[src/rtl/seq_mult_ctrl.sv]
// Iterative shift-and-add unsigned multiplier: one shared WIDTH-bit adder is
// stepped WIDTH times per product, under control of a three-state FSM.
module seq_mult_ctrl #(
    parameter int WIDTH = 4
) (
    input  logic                 clk,
    input  logic                 rst_n,
    input  logic                 start,
    input  logic [WIDTH-1:0]     m,
    input  logic [WIDTH-1:0]     q,
    output logic                 busy,
    output logic                 done,
    output logic [2*WIDTH-1:0]   product
);

    localparam int CW = $clog2(WIDTH + 1);

    typedef enum logic [1:0] {
        IDLE = 2'd0,
        RUN  = 2'd1,
        DONE = 2'd2
    } state_t;

    state_t           state;
    logic [WIDTH-1:0] m_reg;
    logic [WIDTH-1:0] a_reg;
    logic [WIDTH-1:0] q_reg;
    logic             c_reg;
    logic [CW-1:0]    count;
    logic [WIDTH:0]   sum;

    // Carry is kept as the top bit of the sum so the shifted-in MSB is exact.
    assign sum = {c_reg, a_reg} + {1'b0, (q_reg[0] ? m_reg : '0)};

    // NOTE: all state here is sequential, so every assignment is non-blocking;
    // blocking assignments would make the shift read already-updated values.
    always_ff @(posedge clk or negedge rst_n) begin
        if (!rst_n) begin
            state   <= IDLE;
            busy    <= 1'b0;
            done    <= 1'b0;
            product <= '0;
            m_reg   <= '0;
            a_reg   <= '0;
            q_reg   <= '0;
            c_reg   <= 1'b0;
            count   <= '0;
        end else begin
            case (state)
                IDLE, DONE: begin
                    done <= 1'b0;
                    if (start) begin
                        m_reg <= m;
                        q_reg <= q;
                        a_reg <= '0;
                        c_reg <= 1'b0;
                        count <= CW'(WIDTH);
                        state <= RUN;
                        busy  <= 1'b1;
                    end else begin
                        state <= IDLE;
                        busy  <= 1'b0;
                    end
                end
                RUN: begin
                    // {C,A,Q} >> 1 with zero into C: sum drops into A, its LSB into Q.
                    c_reg <= 1'b0;
                    a_reg <= sum[WIDTH:1];
                    q_reg <= {sum[0], q_reg[WIDTH-1:1]};
                    count <= count - CW'(1);
                    if (count == CW'(1)) begin
                        product <= {sum, q_reg[WIDTH-1:1]};
                        state   <= DONE;
                        busy    <= 1'b0;
                        done    <= 1'b1;
                    end
                end
                default: begin
                    state <= IDLE;
                    busy  <= 1'b0;
                    done  <= 1'b0;
                end
            endcase
        end
    end

endmodule

[config.mk]
export PLATFORM = ihp-sg13g2
export DESIGN_NAME = seq_mult_ctrl
export DESIGN_NICKNAME = d
export VERILOG_FILES = /design/src/rtl/seq_mult_ctrl.sv
export SDC_FILE = /design/constraint.sdc
export NUM_CORES = 1
export LEC_CHECK = 0
export BUFFER_PORTS_ARGS = -buffer_cell sg13g2_buf_1
export CAP_MARGIN = 5
export CORE_MARGIN = 25
export CORE_UTILIZATION = 40
export CTS_BUF_LIST = sg13g2_buf_8 sg13g2_buf_16
export DETAILED_ROUTE_END_ITERATION = 6
export PLACE_DENSITY = 0.63
export SETUP_SLACK_MARGIN = 0.2
export SKIP_LAST_GASP = 1
export SLEW_MARGIN = 20
export SYNTH_ARGS = -nofsm -noshare
export SYNTH_HDL_FRONTEND = slang
export SYNTH_SLANG_ARGS = --single-unit
[constraint.sdc]
create_clock -name clk -period 1.47 [get_ports clk]
set_clock_uncertainty 0.2 [all_clocks]
set_input_delay 0 -clock clk [delete_from_list [all_inputs] [get_ports clk]]
set_output_delay 0 -clock clk [all_outputs]
set_load 0.03 [all_outputs]
==> results.md <==
- CP most frequent cell: o21ai_1
- Reg-to-Reg Start: a_reg[0]$_DFFE_PN0P_
- # diodes: 0
- Post-synthesis register bit count: 25
- Clock Sinks: 25
- Nets: between 150 and 200
- WL Metal2: between 2 and 2.5 mm
- Initial Utilization: between 40% and 50%
- Crit path kind: flip-flop to flip-flop
- RSZ-0062 raised after global routing: true
- Crit path max fanout: 5
- DP HPWL: 3.007 mm
- Netlist cell types: 27
- Site Rows: 19
- Period utilisation layout: approximately four fifths
- # Max-Cap Violations: 0
- Clock Latency Late Sink: approximately 150 ps
- Avg Cell Area, Syn: approximately 18 sq um
- Setup slack after layout: approximately 270 ps
- Buffers on Ports: 20
- Max Clk Rate: roughly 0.83 GHz
- H-tree level count: 2
- Gr ovfl total: 0
- Start point of the worst hold path: product[7]$_DFFE_PN0P_
- Final WL: slightly above 4 mm
- Die X: 125.7 um
- # setup viols final: 0
- Pins over their fanout limit: 0
- 1st-iter DRT viols: 47
- Max FFs per register: 8
- Worst Setup Slack post-DPL: ~220 ps
- Wire per inst: 24.00 um
- Vias: 1003
- Die area: around 16000 sq um
- DR DRC count: 0
- Crit path cell chain: a22oi_1 -> o21ai_1 -> buf_2 -> and3_1 -> a21oi_1 -> o21ai_1
- Top Family by Delay on Critical Path: compound AO/OA/AOI/OAI gates
- Cell Area, Synth: 2293 sq um
- Peak VDD IR: ~5.4 mV
- Slew HR: about nine tenths
- Critical Path Max Stage Delay: 220 ps
- Cell Pwr Density: roughly 1100 nW/um^2
- TritonCTS clock tree: done
- Vias in the first global route: approximately 1000
- Placer Congestion: between 0.4 and 0.5
- Hold WS: 86.33 ps
- I/O pin cnt: 21
- P&R area growth vs syn: 19.70%
- Power share of the clock group: between 10% and 20%
- Vias per cell: 5.865
- Hold Vio Cnt, Final: 0
- Layout Utilization: 51.05%
- CORE AREA: 5378 sq um
- Initial antenna violation count: 0
- Antenna Nets Post-Route: 0
- Fraction of power spent switching nets: 29.99%
- Most flop-heavy register: product
- Metal4 WL: between 200 and 250 um
- Fin crit period: about 1200 ps
- Internal cell power: about 0.0020 W
- Well-Tap Cells: 0
- Outcome: finished, final reports clean
- DRT Pass-1 Iters: 4
- Leakage: between 150 and 200 nW
- CP max-delay cell: dfrbpq_1
- Max-slew violation count: 0
- Synth Net Count: roughly 140
- DR WL Metal3: about 1.8 mm
- Largest net degree at the start of global routing: 9
- Register area share after synthesis: a little over half
- Synth Warn #: 1
- CP bufs+invs: 1
- CTS Buf Count: 5
- Die Y: ~130 um
- P_sw: about 0.00087 W
- Global Route Usage Sum: under 10%
- Data required, critical path: between 1000 and 1500 ps
- Root Buffer: buf_8
- CP endpoint kind: flip-flop
- Comb power frac: between 30% and 40%
- Reg power frac: 53.1%
- Total negative slack: 0 ps
- Hold WC Path Type: flip-flop to flip-flop
- Crit path arrival time: approximately 1000 ps
- Worst setup SP type: flip-flop
- Worst-margin pin slew: roughly 220 ps
- Clock transition at path regs: approximately 30 ps
- Mapped Cells: ~130
- Maximum buffer depth of the clock tree: 2
- CP startpoint: a_reg[0]$_DFFE_PN0P_
- Share of cells above drive strength 1: ~7.6%
- First-pass GRT wire length: roughly 6.4 mm
## Yosys cell counts
master | n | share of area, %
nand4_1 | 3 | 1.4
and3_1 | 1 | 0.55
inv_1 | 3 | 0.71
nor3_2 | 1 | 0.71
buf_16 | 1 | 2.0
buf_1 | 1 | 0.32
a22oi_1 | 2 | 0.95
nor2_2 | 1 | 0.47
mux2_1 | 9 | 7.1
a21o_1 | 1 | 0.55
nand2_2 | 1 | 0.47
nor3_1 | 3 | 1.2
nand2b_1 | 7 | 2.8
a21oi_1 | 10 | 4.0
xnor2_1 | 3 | 1.9
nand3_1 | 2 | 0.79
nand2b_2 | 1 | 0.63
and4_1 | 1 | 0.63
buf_8 | 2 | 2.1
nor2_1 | 8 | 2.5
nand3b_1 | 1 | 0.55
nor2b_1 | 3 | 1.2
nand2_1 | 15 | 4.7
o21ai_1 | 16 | 6.3
dfrbpq_1 | 25 | 53
xor2_1 | 2 | 1.3
or2_1 | 2 | 0.79
## cell usage in the layout (no fill, tap or decap), types with 6 or more instances in the layout
cell type,instances
buf_1,28
dfrbpq_1,25
o21ai_1,16
nand2_1,15
a21oi_1,10
dlygate4sd3_1,10
mux2_1,9
nor2_1,8
nand2b_1,7
inv_1,6
buf_8,6
## layout make-up
cell class                      instances  area (sq um)
Fill cell                             311          2633
Clock buffer                            5         117.9
Timing Repair Buffer                   42         417.3
Clock inverter                          3         16.33
Inverter                                3         16.33
Multi-Input combinational cell         93         952.6
Sequential cell                        25          1225
## through the flow
stage                     area [sq um]  cells  total power, W
after floorplan                   2293    125        0.002218
after global placement            2420    150        0.002411
after detailed placement          2420    150        0.002437
after CTS                         2718    168        0.002891
after global routing              2745    171        0.003064
final                             2745    171        0.002886
## power by group through the flow
stage	registers, W	logic, W	clock network (W)
finish	0.00153	0.000921	0.000433
global route	0.00157	0.00102	0.000472
CTS	0.00153	0.000913	0.000443
detailed placement	0.00154	0.000895	0
global placement	0.00154	0.000875	0
floorplan	0.00161	0.000612	0
## timing repair
action                                  in CTS  in global routing
resized for setup                            0                  1
setup buffers                                0                  3
endpoints found under the setup margin       0                 12
hold buffers                                10                  0
endpoints found under the hold margin       11                  0
## cell families after synthesis
family / synth area share [%]
buffers and inverters: 5.063
multiplexers: 7.120
XOR/XNOR: 3.165
AND/OR/NAND/NOR: 19.46
AO/OA/AOI/OAI: 11.79
flip-flops: 53.40
## worst paths after layout
kind / to / slack (ps) / depth (start not counted)
max reg2reg: a_reg[3]$_DFFE_PN0P_ / 270 / 6
min: product[7]$_DFFE_PN0P_ / 90 / 2
max in group asynchronous: product[1]$_DFFE_PN0P_ / 520 / 3
max: a_reg[3]$_DFFE_PN0P_ / 270 / 6
min in group asynchronous: m_reg[3]$_DFFE_PN0P_ / 260 / 2
min reg2reg: product[7]$_DFFE_PN0P_ / 90 / 2
## worst register-to-register path, delay by kind of cell, from the launching register on
kind | cells | stage delay (ps)
and+or+nand+nor | 1 | 120
DFF | 1 | 220
buffers and inverters | 1 | 120
AOI/OAI and AO/OA | 4 | 420
## layer usage
metal   up-vias  GRT usage [%]  share of wire, %
Metal5        -              0                 0
Metal4        0         0.4709               5.1
Metal3       22          6.041                44
Metal2      438          8.888                51
Metal1      543              -                 -
Power figures use the tool's default switching activity.
